[src/rtl/issue_execute_fifo_if.sv]
// Shared entry type plus the issue->execute FIFO interface.
//   issue_execute_pkg    : issue_execute_pack_t, the entry carried from issue to execute
//   issue_execute_fifo_if: push/data_in/pop/flush from the pipeline (master),
//                          full/count/data_out/data_out_valid from the FIFO (slave)
package issue_execute_pkg;
  typedef struct packed {
    logic [5:0]  rob_id;
    logic [3:0]  opcode;
    logic [4:0]  rd;
    logic [31:0] src_a;
    logic [31:0] src_b;
  } issue_execute_pack_t;
endpackage

interface issue_execute_fifo_if #(parameter int DEPTH = 4);
  import issue_execute_pkg::*;
  localparam int CW = $clog2(DEPTH + 1);

  logic                flush;
  logic                push;
  issue_execute_pack_t data_in;
  logic                full;
  logic [CW-1:0]       count;
  issue_execute_pack_t data_out;
  logic                data_out_valid;
  logic                pop;

  modport master (output flush, push, data_in, pop,
                  input  full, count, data_out, data_out_valid);
  modport slave  (input  flush, push, data_in, pop,
                  output full, count, data_out, data_out_valid);
endinterface

[src/rtl/issue_execute_fifo.sv]
// Show-ahead FIFO between the issue stage and one execute unit.
//   clk, rst : clock, synchronous active-high reset
//   io       : issue_execute_fifo_if.slave
//              push/data_in enqueue, pop consumes the presented head,
//              flush empties the queue and beats push/pop,
//              full/count are registered occupancy, data_out is the head
//              (all-zero when data_out_valid is low).
// Optional: ISSUE_EXECUTE_FIFO_BYPASS_EN lets a push into an empty queue be
// presented combinationally the same cycle; if it is also popped it is never
// stored.
module issue_execute_fifo
  import issue_execute_pkg::*;
#(
  parameter int DEPTH = 4
) (
  input  logic                  clk,
  input  logic                  rst,
  issue_execute_fifo_if.slave   io
);
  localparam int PW = $clog2(DEPTH);
  localparam int CW = $clog2(DEPTH + 1);

  issue_execute_pack_t mem [DEPTH];
  logic [PW-1:0] rptr, wptr;
  logic [CW-1:0] cnt;

  logic empty, push_ok, pop_ok, byp, byp_pop, wr_en, rd_en;

  assign empty   = (cnt == '0);
  assign io.full = (cnt == CW'(DEPTH));
  assign io.count = cnt;

`ifdef ISSUE_EXECUTE_FIFO_BYPASS_EN
  assign byp = empty & io.push & ~io.flush;
`else
  assign byp = 1'b0;
`endif

  assign io.data_out_valid = ~empty | byp;

  always_comb begin
    io.data_out = '0;
    if (!empty)   io.data_out = mem[rptr];
    else if (byp) io.data_out = io.data_in;
  end

  // Acceptance only looks at registered full: a pop cannot make room for a
  // push in the same cycle.
  assign push_ok = io.push & ~io.full & ~io.flush;
  assign pop_ok  = io.pop & io.data_out_valid & ~io.flush;

  // Bypassed entry consumed in flight: neither stored nor counted.
  assign byp_pop = byp & io.pop;
  assign wr_en   = push_ok & ~byp_pop;
  assign rd_en   = pop_ok & ~byp_pop;

  always_ff @(posedge clk) begin
    if (rst || io.flush) begin
      rptr <= '0;
      wptr <= '0;
      cnt  <= '0;
    end else begin
      if (wr_en) wptr <= wptr + PW'(1);
      if (rd_en) rptr <= rptr + PW'(1);
      case ({wr_en, rd_en})
        2'b10:   cnt <= cnt + CW'(1);
        2'b01:   cnt <= cnt - CW'(1);
        default: cnt <= cnt;
      endcase
    end
  end

  // Storage is not reset; contents are qualified by cnt.
  always_ff @(posedge clk) begin
    if (wr_en && !rst) mem[wptr] <= io.data_in;
  end
endmodule

[src/flat_wrapper.sv]
// flat-port wrapper written by rule: the top's interface ports become plain ports
module issue_execute_fifo_flat import issue_execute_pkg::*;
#(
  parameter int DEPTH = 4
)
  (clk, rst, io_flush, io_push, io_data_in, io_pop, io_full, io_count, io_data_out, io_data_out_valid);
  issue_execute_fifo_if #(.DEPTH(DEPTH)) io_i ();
  input  logic clk;
  input  logic rst;
  input wire logic [$bits(io_i.flush)-1:0] io_flush;
  input wire logic [$bits(io_i.push)-1:0] io_push;
  input wire logic [$bits(io_i.data_in)-1:0] io_data_in;
  input wire logic [$bits(io_i.pop)-1:0] io_pop;
  output wire logic [$bits(io_i.full)-1:0] io_full;
  output wire logic [$bits(io_i.count)-1:0] io_count;
  output wire logic [$bits(io_i.data_out)-1:0] io_data_out;
  output wire logic [$bits(io_i.data_out_valid)-1:0] io_data_out_valid;
  assign io_i.flush = io_flush;
  assign io_i.push = io_push;
  assign io_i.data_in = io_data_in;
  assign io_i.pop = io_pop;
  assign io_full = io_i.full;
  assign io_count = io_i.count;
  assign io_data_out = io_i.data_out;
  assign io_data_out_valid = io_i.data_out_valid;
  issue_execute_fifo #(.DEPTH(DEPTH)) u_core (.clk(clk), .rst(rst), .io(io_i));
endmodule
[config.mk]
export PLATFORM = asap7
export DESIGN_NAME = issue_execute_fifo_flat
export DESIGN_NICKNAME = d
export VERILOG_FILES = /design/src/rtl/issue_execute_fifo_if.sv /design/src/rtl/issue_execute_fifo.sv /design/src/flat_wrapper.sv
export SDC_FILE = /design/constraint.sdc
export NUM_CORES = 1
export LEC_CHECK = 0
export BUFFER_PORTS_ARGS = -buffer_cell BUFx4_ASAP7_75t_R
export CORE_MARGIN = 1.5
export CORE_UTILIZATION = 50
export CORNER = TC
export CTS_CLUSTER_DIAMETER = 10
export CTS_CLUSTER_SIZE = 25
export DETAILED_ROUTE_END_ITERATION = 10
export GPL_ROUTABILITY_DRIVEN = 0
export PLACE_DENSITY = 0.73
export SYNTH_ARGS = -nofsm -noshare
export SYNTH_HDL_FRONTEND = slang
export SYNTH_SLANG_ARGS = --single-unit
[constraint.sdc]
# times in ps, capacitances in fF
create_clock -name clk -period 240 [get_ports clk]
set_input_delay 0 -clock clk [delete_from_list [all_inputs] [get_ports clk]]
set_output_delay 0 -clock clk [all_outputs]
set_load 2 [all_outputs]
==> impl_metrics.ini, run 1 <==
[synth]
ys_seq_area_share_pct = 41.4
post_synth_inst_count = 1823
postSynthAreaPerCell_um2 = 0.126
ys_async_sr_fraction_pct = 0
synthesis.yosys.warnings = 1
synthDominantAreaCellType = DFFHQNx1_ASAP7_75t_R
postSynth.topFlopCell = DFFHQNx1_ASAP7_75t_R
synth_area_um2 = 229
synth.ff_latch_count = 325
synth.net_count = 1907
synthTopCellsByArea = DFFHQNx1_ASAP7_75t_R (41%), OA21x2_ASAP7_75t_R (11%), OA211x2_ASAP7_75t_R (8.1%)
synth_largest_type_area_fraction_pct = 41.4
yosys_cell_types = 27

[power_and_ir_drop]
p_per_area_nw_per_um2 = 14400
leakage_nw = 279
vdd_ir_drop_max_mv = 7.16

[critical_path]
max_stage_delay_ps = 74
critical-path-top-cell-by-count = BUFx6f_ASAP7_75t_R
path_max_fanout = 39
crit_path_start_kind = flip-flop
setup.worst_path.end_class = output pin
critPathArrivalTime_ps = 336
critical_path.cell_chain = BUFx6f, BUFx24, OA211x2, OA21x2, BUFx6f
rrSetupSlack_ps = -24
timing.critical_path.required_ps = 240
crit_type = flip-flop to output pin
critical-path-slowest-cell = DFFHQNx3_ASAP7_75t_R

[clock_tree]
post-cts-setup-buffers = 0
cts.path.max_buffers = 3
tritoncts_clock_tree = built
clock_latency_of_the_later_clocked_register_in_the_worst_skew_pair_ps = 86
clk_pin_slew_ps = 19
cts_made_buffers = 17
root_buffer = BUFx8_ASAP7_75t_R
clock-sinks = 325
cts-htree-levels = 1

[floorplanning]
core.rowCount = 78
die_y_um = 24.4
die_width_um = 24.4
floorplan.core_area_um2 = 450
design.portCount = 168
die_area_um2 = 596
initial_core_util_pct = 50.9

[detailed_routing]
drtPass1Iterations = 4
drt.antenna.violating_nets = 0
drt-initial-drc-count = 362
vias = 18300
drt_wl_total_um = 5550
avgRoutedWirePerCell_um = 2.31
dr_drc_count = 0
post_drt_via_cell_ratio = 7.65

[sta]
clock_skew_ps = 7.49
finalMaxSlewViolations = 0
rsz0062_at_grt = true
slew-limit-headroom_pct = 55.4
worst_slew_pin_slew_ps = 143
fin_ws_ps = -96.5
setup-tns-final_ps = -10593
maxClockFrequency_mhz = 2970
setup_viol_count_final = 390
report.final.hold_viol_count = 0
finalWorstPathRequiredPeriod_ps = 336
fraction_of_the_cycle_the_final_worst_path_needs_pct = 140

[global_routing]
grt_util_all_layers_pct = 11.0
grt_first_pass_wirelength_um = 8720
via_count_of_the_first_global_routing_pass = 17000
largest_net_degree_at_the_start_of_global_routing = 88
globalRoute.totalOverflow = 0

[outcome]
status = finished with violations
violations = negative setup slack

[final_layout]
layout-drive-gt1-share_pct = 45.5
syn2layout_area_growth_pct = 22.1
fin_nets = 2316
antenna_cells_inserted = 0

[placed_design]
place_ws_ps = -22.2
port_buffers = 167
dp_hpwl_um = 3280

[worst_hold_path]
min-delay-path-class = primary input to flip-flop

[flow_run]
maxCapViolCount = 0
[area by class of cell]
cell class                      instances  area [um2]
Clock buffer                           28        5.99
Clock inverter                          1       0.437
Fill cell                            2234         171
Inverter                              250        11.0
Multi-Input combinational cell       1068         109
Sequential cell                       325        94.8
Tap cell                              156        4.55
Timing Repair Buffer                  570        53.4
[placed cells by master (no fill, tap or decap), types with 4 or more instances in the layout]
cell type,synthesis,layout
OA21x2_ASAP7_75t_R,242,242
BUFx10_ASAP7_75t_R,0,12
DFFHQNx1_ASAP7_75t_R,325,322
BUFx6f_ASAP7_75t_R,2,36
BUFx12f_ASAP7_75t_R,0,7
BUFx2_ASAP7_75t_R,151,337
BUFx4f_ASAP7_75t_R,11,5
OR4x1_ASAP7_75t_R,161,161
AOI21x1_ASAP7_75t_R,158,158
AND2x2_ASAP7_75t_R,4,4
AND3x1_ASAP7_75t_R,7,6
BUFx3_ASAP7_75t_R,16,20
INVx1_ASAP7_75t_R,249,246
OA211x2_ASAP7_75t_R,159,159
BUFx16f_ASAP7_75t_R,0,15
AO21x1_ASAP7_75t_R,159,159
BUFx4_ASAP7_75t_R,0,159
NAND2x1_ASAP7_75t_R,160,160
[state kept, by name, indices dropped and copies added, names as in the netlist, named ones only]
name,flops
u_core.mem,316
u_core.rptr,2
u_core.wptr,2
u_core.io.count,3
[synthesized netlist by cell type (all sizes together) (2+ instances only)]
library cell / instances
AND3: 7
OA21: 242
OR3: 3
OR4: 161
OAI21: 2
OA211: 159
NOR2: 2
AO21: 159
NAND2: 160
AOI21: 158
INV: 250
AND2: 7
BUF: 180
DFFHQN: 325
AND4: 2
[repair_timing]
action                                 CTS  global route
endpoints found under the hold margin  325             2
setup endpoints to repair              400           401
hold buffers                           327             1
gates cloned                             0             0
gates resized for setup                 43            18
pin swaps                               16            33
[kinds of logic after synthesis]
family                 Yosys count  synth area share, %
AO/OA/AOI/OAI                  723                 33.4
buffers and inverters          430                 10.9
XOR/XNOR                         2                0.140
flip-flops                     325                 41.4
AND/OR/NAND/NOR                343                 14.2
[per-layer routing]
metal,vias up,routed length (um),GRT usage [%]
M4,145,582,2.01
M3,1115,2790,23.6
M1,7087,-,-
M6,0,0,0
M2,9995,2000,25.6
M7,-,0,0
M5,0,170,2.16
[critical path, delay by kind of cell (launching register included)]
kind                   cells  cell delay [ps]
buffers and inverters      3               79
DFF                        1               74
AOI/OAI and AO/OA          2               73
[path summary, 6_finish.rpt]
path | from | endpoint | cells past startpoint
worst min-delay path | io_flush | u_core.rptr[0] | 5
worst max register to register | u_core.io.count[0] | u_core.mem[2][64] | 6
worst max-delay path | flip-flop | io_data_out[20] | 5
worst min register to register | u_core.mem[2][14] | u_core.mem[2][14] | 2
[report_power, final]
| group | total, mW | leakage (nW) | switching (mW) | internal [mW] |
|---|---|---|---|---|
| sequential | 2.11 | 73.1 | 0.165 | 1.94 |
| clock | 1.07 | 9.35 | 0.552 | 0.514 |
| combinational | 0.863 | 197 | 0.340 | 0.523 |
[per-stage QoR]
| step | cells | power (mW) | area (um2) | util, % | hold WS, ps |
|---|---|---|---|---|---|
| floorplan | 1823 | 2.78 | 230 | - | 7.45 |
| global placement | 2041 | 2.91 | 247 | 54.9 | 34.4 |
| detailed placement | 2041 | 2.92 | 247 | 54.9 | 34.8 |
| CTS | 2397 | 4.04 | 279 | 62.0 | 0.0836 |
| global route | 2398 | 4.14 | 280 | 62.1 | 4.83 |
| finish | 2398 | 4.04 | 280 | 62.1 | 6.42 |
Power figures use the tool's default switching activity.
==> run 2: changes to the inputs <==
Settings changed: BUFFER_PORTS_ARGS -buffer_cell BUFx4_ASAP7_75t_R to not set, DONT_BUFFER_PORTS set to 1, PLACE_DENSITY 0.73 to 0.7.
==> impl_metrics.ini, run 2 (synthesized netlist as in run 1, its figures left out) <==
[detailed_routing]
routed-wl-m3_um = 2920
drt_wl_total_um = 5890
post_drt_via_cell_ratio = 7.80
wl_m4_um = 657
dr_drc_count = 0
post_route_m2_wirelength_um = 2180
drt.antenna.violating_nets = 0
vias = 18300
drt-initial-drc-count = 365
avgRoutedWirePerCell_um = 2.51
drtPass1Iterations = 5

[floorplanning]
die_y_um = 24.4
design.portCount = 168
die_width_um = 24.4
die_area_um2 = 596
core.rowCount = 78
initial_core_util_pct = 50.9
floorplan.core_area_um2 = 450

[final_layout]
antenna_cells_inserted = 0
largest_reg_flops = 316
syn2layout_area_growth_pct = 20.6
layout-drive-gt1-share_pct = 44.9
fin_nets = 2264
layout_commonest_cell = BUFx2_ASAP7_75t_R
layout.cells.most_common_list = BUFx2_ASAP7_75t_R (420), DFFHQNx1_ASAP7_75t_R (322), INVx1_ASAP7_75t_R (247)
regMostFlops = u_core.mem
num-fill-cells = 2126
finish.instance_area_um2 = 276

[clock_tree]
cts.path.max_buffers = 3
tritoncts_clock_tree = built
clock-sinks = 325
cts-htree-levels = 1
clock_latency_of_the_later_clocked_register_in_the_worst_skew_pair_ps = 88
clk_pin_slew_ps = 22
root_buffer = BUFx8_ASAP7_75t_R
cts_made_buffers = 17

[power_and_ir_drop]
leakage_nw = 274
p_per_area_nw_per_um2 = 14500
vdd_ir_drop_max_mv = 10.6

[sta]
slew-limit-headroom_pct = 40.4
fin_hold_ws_ps = 3.62
setup_viol_count_final = 401
worst_slew_pin_slew_ps = 191
finalWorstPathRequiredPeriod_ps = 314
rsz0062_at_grt = true
fin_ws_ps = -74.0
maxClockFrequency_mhz = 3180
report.final.hold_viol_count = 0
fraction_of_the_cycle_the_final_worst_path_needs_pct = 131
clock_skew_ps = 8.70
finalMaxSlewViolations = 0

[critical_path]
r2r.worst_path.cells = 8
critical_path.cell_chain = BUFx6f, BUFx12f, NAND2x1, OA211x2, OA21x2
critical-path-slowest-cell = DFFHQNx3_ASAP7_75t_R
crit_path_start_kind = flip-flop
critPathArrivalTime_ps = 314
crit_type = flip-flop to output pin
r2r-start = u_core.io.count[1]
path_max_fanout = 23
rrSetupSlack_ps = -60
r2r_end = u_core.mem[0][42]
setup.worst_path.end_class = output pin
max_stage_delay_ps = 88
timing.critical_path.required_ps = 240

[global_routing]
largest_net_degree_at_the_start_of_global_routing = 99
grt_util_all_layers_pct = 11.1
globalRoute.totalOverflow = 0
grt_first_pass_wirelength_um = 8620
via_count_of_the_first_global_routing_pass = 16300

[outcome]
status = finished with violations
violations = negative setup slack

[placed_design]
port_buffers = 0
placed_cell_area_um2 = 230
dp_hpwl_um = 3300
place_ws_ps = -34.6

[worst_hold_path]
hold_path_end = u_core.mem[2][67]
holdCritStartpoint = io_data_in[67]
worstHoldPathCells = 6
min-delay-path-class = primary input to flip-flop

[flow_run]
maxCapViolCount = 0
run 2: cell types whose count changed in the layout (fill, tap and decap cells not counted), moves of 2 or more:
| cell | previous run | this run |
|---|---|---|
| BUFx2_ASAP7_75t_R | 337 | 420 |
| BUFx3_ASAP7_75t_R | 20 | 26 |
| NAND2x1_ASAP7_75t_R | 160 | 143 |
| BUFx6f_ASAP7_75t_R | 36 | 25 |
| BUFx4_ASAP7_75t_R | 159 | 0 |
| BUFx4f_ASAP7_75t_R | 5 | 8 |
| BUFx16f_ASAP7_75t_R | 15 | 18 |
| BUFx10_ASAP7_75t_R | 12 | 9 |
| CKINVDCx6p67_ASAP7_75t_R | 0 | 2 |
| BUFx8_ASAP7_75t_R | 3 | 5 |
| BUFx12f_ASAP7_75t_R | 7 | 27 |
| NAND2x2_ASAP7_75t_R | 0 | 17 |
run 2: power by group:
group / switching [mW] / internal [mW]
registers: 0.172 / 1.94
logic: 0.341 / 0.504
clock network: 0.543 / 0.498
run 2: routing by layer:
metal  track usage [%]  vias to the layer above  part of all wire (%)
M3                23.3                     1234                    50
M7                   0                        -                     0
M4                2.90                      121                    11
M5                1.57                        0                   2.2
M6                   0                        0                     0
M2                25.9                     9931                    37
M1                   -                     6981                     -
run 2: area by class of cell:
cell class | instances | area [um2] | share of cell area [%]
clock inverters | 2 | 0.700 | 0.253
flip-flops and latches | 325 | 94.8 | 34.3
multi-input cells | 1069 | 111 | 40.1
inverters | 250 | 11.0 | 3.98
repair buffers | 517 | 48.7 | 17.6
clock buffers | 24 | 5.70 | 2.06
well taps | 156 | 4.55 | 1.65
run 2: how the worst max path moves through the flow:
stage / from / end
2_1_floorplan: u_core.io.count[1] / u_core.mem[0][39]
3_3_place_gp: u_core.io.count[1] / u_core.io.count[1]
3_5_place_dp: u_core.io.count[1] / u_core.io.count[1]
4_1_cts: flip-flop / io_data_out[72]
5_1_grt: flip-flop / io_data_out[41]
6_report: flip-flop / io_data_out[16]
run 2: worst max-delay path, delay by kind of cell, from the launching register on:
kind	cells	cell delay [ps]
buffers and inverters	2	58
flip-flops	1	88
AND/OR/NAND/NOR	1	16
AO/OA/AOI/OAI	2	52
run 2: stage by stage:
stage | power, mW | cells | setup TNS, ps | util, %
6_report | 4.00 | 2343 | -17128 | 61.3
5_1_grt | 4.10 | 2343 | -20155 | 61.3
4_1_cts | 3.97 | 2288 | -14182 | 59.2
3_5_place_dp | 2.84 | 1876 | -5851 | 51.1
3_3_place_gp | 2.83 | 1876 | -4568 | 51.1
2_1_floorplan | 2.78 | 1823 | -1492 | -
run 2: repair_timing:
action                                  in CTS  in global routing
hold endpoints to repair                   325                 58
hold buffers                               383                 32
resized for setup                           32                 72
pin swaps                                   26                 47
cloned                                       1                 17
setup buffers                                2                  6
endpoints found under the setup margin     400                400
==> run 3: changes to the inputs <==
Settings changed: PLACE_DENSITY 0.7 to not set, PLACE_DENSITY_LB_ADDON set to 0.2.
==> impl_metrics.ini, run 3 (synthesized netlist as in run 1, its figures left out) <==
[power_and_ir_drop]
power.switching_fraction_pct = 26.6
power_report.internal_total_mw = 2.99
vdd_ir_drop_max_mv = 7.94
net-switching-power_mw = 1.08
p_per_area_nw_per_um2 = 13900
power.total_mw = 4.07
p_comb_share_pct = 22.2
share_seq_of_total_power_pct = 51.9
leakage_nw = 313
p_clk_share_pct = 25.9

[worst_hold_path]
worstHoldPathCells = 6
min-delay-path-class = primary input to flip-flop
hold_path_end = u_core.mem[0][13]
holdCritStartpoint = io_data_in[13]

[sta]
finalWorstPathRequiredPeriod_ps = 318
setup_viol_count_final = 403
maxClockFrequency_mhz = 3140
fraction_of_the_cycle_the_final_worst_path_needs_pct = 133
finalMaxSlewViolations = 0
fin_ws_ps = -78.2
slew-limit-headroom_pct = 47.5
clock_skew_ps = 6.38
report.final.hold_viol_count = 0
worst_slew_pin_slew_ps = 168
rsz0062_at_grt = true

[critical_path]
timing.critical_path.required_ps = 240
critPathArrivalTime_ps = 318
critical_path.cell_chain = BUFx3, AND3x4, INVx5, BUFx12f, OA21x2
rrSetupSlack_ps = -51
max_stage_delay_ps = 56
critical-path-slowest-cell = DFFHQNx1_ASAP7_75t_R
crit_type = flip-flop to output pin
setup.worst_path.end_class = output pin
path_max_fanout = 41
r2r-start = u_core.io.count[0]
critical_path_buffer_and_inverter_count = 3
r2r_end = u_core.mem[0][66]
critical-path-top-delay-family = buffers and inverters
r2r.worst_path.cells = 9
crit_path_start_kind = flip-flop

[floorplanning]
design.portCount = 168
die_y_um = 24.4
core.rowCount = 78
initial_core_util_pct = 50.9
die_width_um = 24.4
floorplan.core_area_um2 = 450
die_area_um2 = 596

[flow_run]
maxCapViolCount = 0

[detailed_routing]
post_drt_via_cell_ratio = 7.81
drtPass1Iterations = 4
drt_wl_total_um = 6330
vias = 19000
dr_drc_count = 0
drt-initial-drc-count = 356
avgRoutedWirePerCell_um = 2.60
drt.antenna.violating_nets = 0

[global_routing]
globalRoute.totalOverflow = 0
via_count_of_the_first_global_routing_pass = 16800
largest_net_degree_at_the_start_of_global_routing = 83
grt_util_all_layers_pct = 12.0
grt_first_pass_wirelength_um = 9200

[clock_tree]
clk_pin_slew_ps = 19
clock_latency_of_the_later_clocked_register_in_the_worst_skew_pair_ps = 86
root_buffer = BUFx8_ASAP7_75t_R
clock-sinks = 325
tritoncts_clock_tree = built
cts.path.max_buffers = 3
cts-htree-levels = 1
cts_made_buffers = 17

[final_layout]
layout.cells.most_common_list = BUFx2_ASAP7_75t_R (423), DFFHQNx1_ASAP7_75t_R (322), INVx1_ASAP7_75t_R (247)
regMostFlops = u_core.mem
antenna_cells_inserted = 0
layout.core_utilization_pct = 65.0
largest_reg_flops = 316
num-fill-cells = 2194
layout-drive-gt1-share_pct = 47.0
multiInputGateArea_um2 = 111
fin_nets = 2353
syn2layout_area_growth_pct = 27.9
layout_commonest_cell = BUFx2_ASAP7_75t_R
combined_flip_flop_and_latch_cell_area_um2 = 94.8

[placed_design]
port_buffers = 0
dp_hpwl_um = 3270

[outcome]
violations = negative setup slack
status = finished with violations
==> run 3: cell count changes in the layout (fill, tap and decap cells not counted), moves of 3 or more <==
cell / previous run / this run
BUFx4f_ASAP7_75t_R: 8 / 4
BUFx10_ASAP7_75t_R: 9 / 4
BUFx12f_ASAP7_75t_R: 27 / 63
NAND2x2_ASAP7_75t_R: 17 / 12
BUFx3_ASAP7_75t_R: 26 / 37
BUFx6f_ASAP7_75t_R: 25 / 71
BUFx16f_ASAP7_75t_R: 18 / 22
BUFx2_ASAP7_75t_R: 420 / 423
NAND2x1_ASAP7_75t_R: 143 / 148
==> run 3: timing repair <==
action	in CTS	in global routing
resized for setup	157	83
setup endpoints to repair	391	403
hold endpoints to repair	325	24
pin swaps	104	62
setup buffers	23	37
gates cloned	43	13
hold buffers	397	17
==> run 3: final cells by class <==
cell class / instances / share of cell area (%)
clock buffer: 27 / 1.98
inverter: 250 / 3.76
sequential: 325 / 32.4
clock inverter: 2 / 0.164
timing repair buffer: 605 / 22.4
multi-input combinational: 1070 / 37.8
tap: 156 / 1.55
==> run 3: power by group through the flow <==
stage / Combinational, mW / Clock (mW) / Sequential [mW]
2_1_floorplan: 0.631 / 0 / 2.15
3_3_place_gp: 0.674 / 0 / 2.16
3_5_place_dp: 0.682 / 0 / 2.16
4_1_cts: 0.865 / 1.06 / 2.11
5_1_grt: 0.947 / 1.10 / 2.12
6_report: 0.905 / 1.05 / 2.11
==> run 3: worst min-delay path, cell delays in order <==
cell and delay, ps:
BUFx2_ASAP7_75t_R 15, BUFx2_ASAP7_75t_R 17, BUFx2_ASAP7_75t_R 17, BUFx2_ASAP7_75t_R 17, BUFx2_ASAP7_75t_R 20, AO21x1_ASAP7_75t_R 20
==> run 3: through the flow <==
step	setup TNS (ps)	hold slack (ps)	instances	instance area (um2)	worst slack [ps]
floorplan	-1492	7.45	1823	230	-9.17
global placement	-2872	7.83	1882	231	-16.2
detailed placement	-3467	8.08	1882	231	-20.8
CTS	-13199	-47.0	2374	283	-68.2
global route	-20118	0.722	2435	293	-84.0
finish	-17548	3.60	2435	293	-78.2
==> run 3: worst max-delay path by stage <==
stage,to,cells past startpoint,slack [ps],start
after CTS,io_data_out[47],5,-68,flip-flop
final,io_data_out[47],5,-78,u_core.io.count[2]
after floorplan,u_core.mem[0][39],7,-9,u_core.io.count[1]
after global placement,u_core.mem[2][23],6,-16,u_core.io.count[0]
after global routing,io_data_out[56],4,-84,flip-flop
after detailed placement,u_core.mem[2][23],6,-21,u_core.io.count[0]
==> run 3: per-layer routing <==
layer	GRT usage, %	wire length, um	vias up	part of all wire, %
M1	-	-	7163	-
M2	27.5	2260	10400	36
M3	25.5	3150	1331	50
M4	3.09	744	163	12
M5	2.01	179	0	2.8
M6	0	0	0	0
M7	0	0	-	0
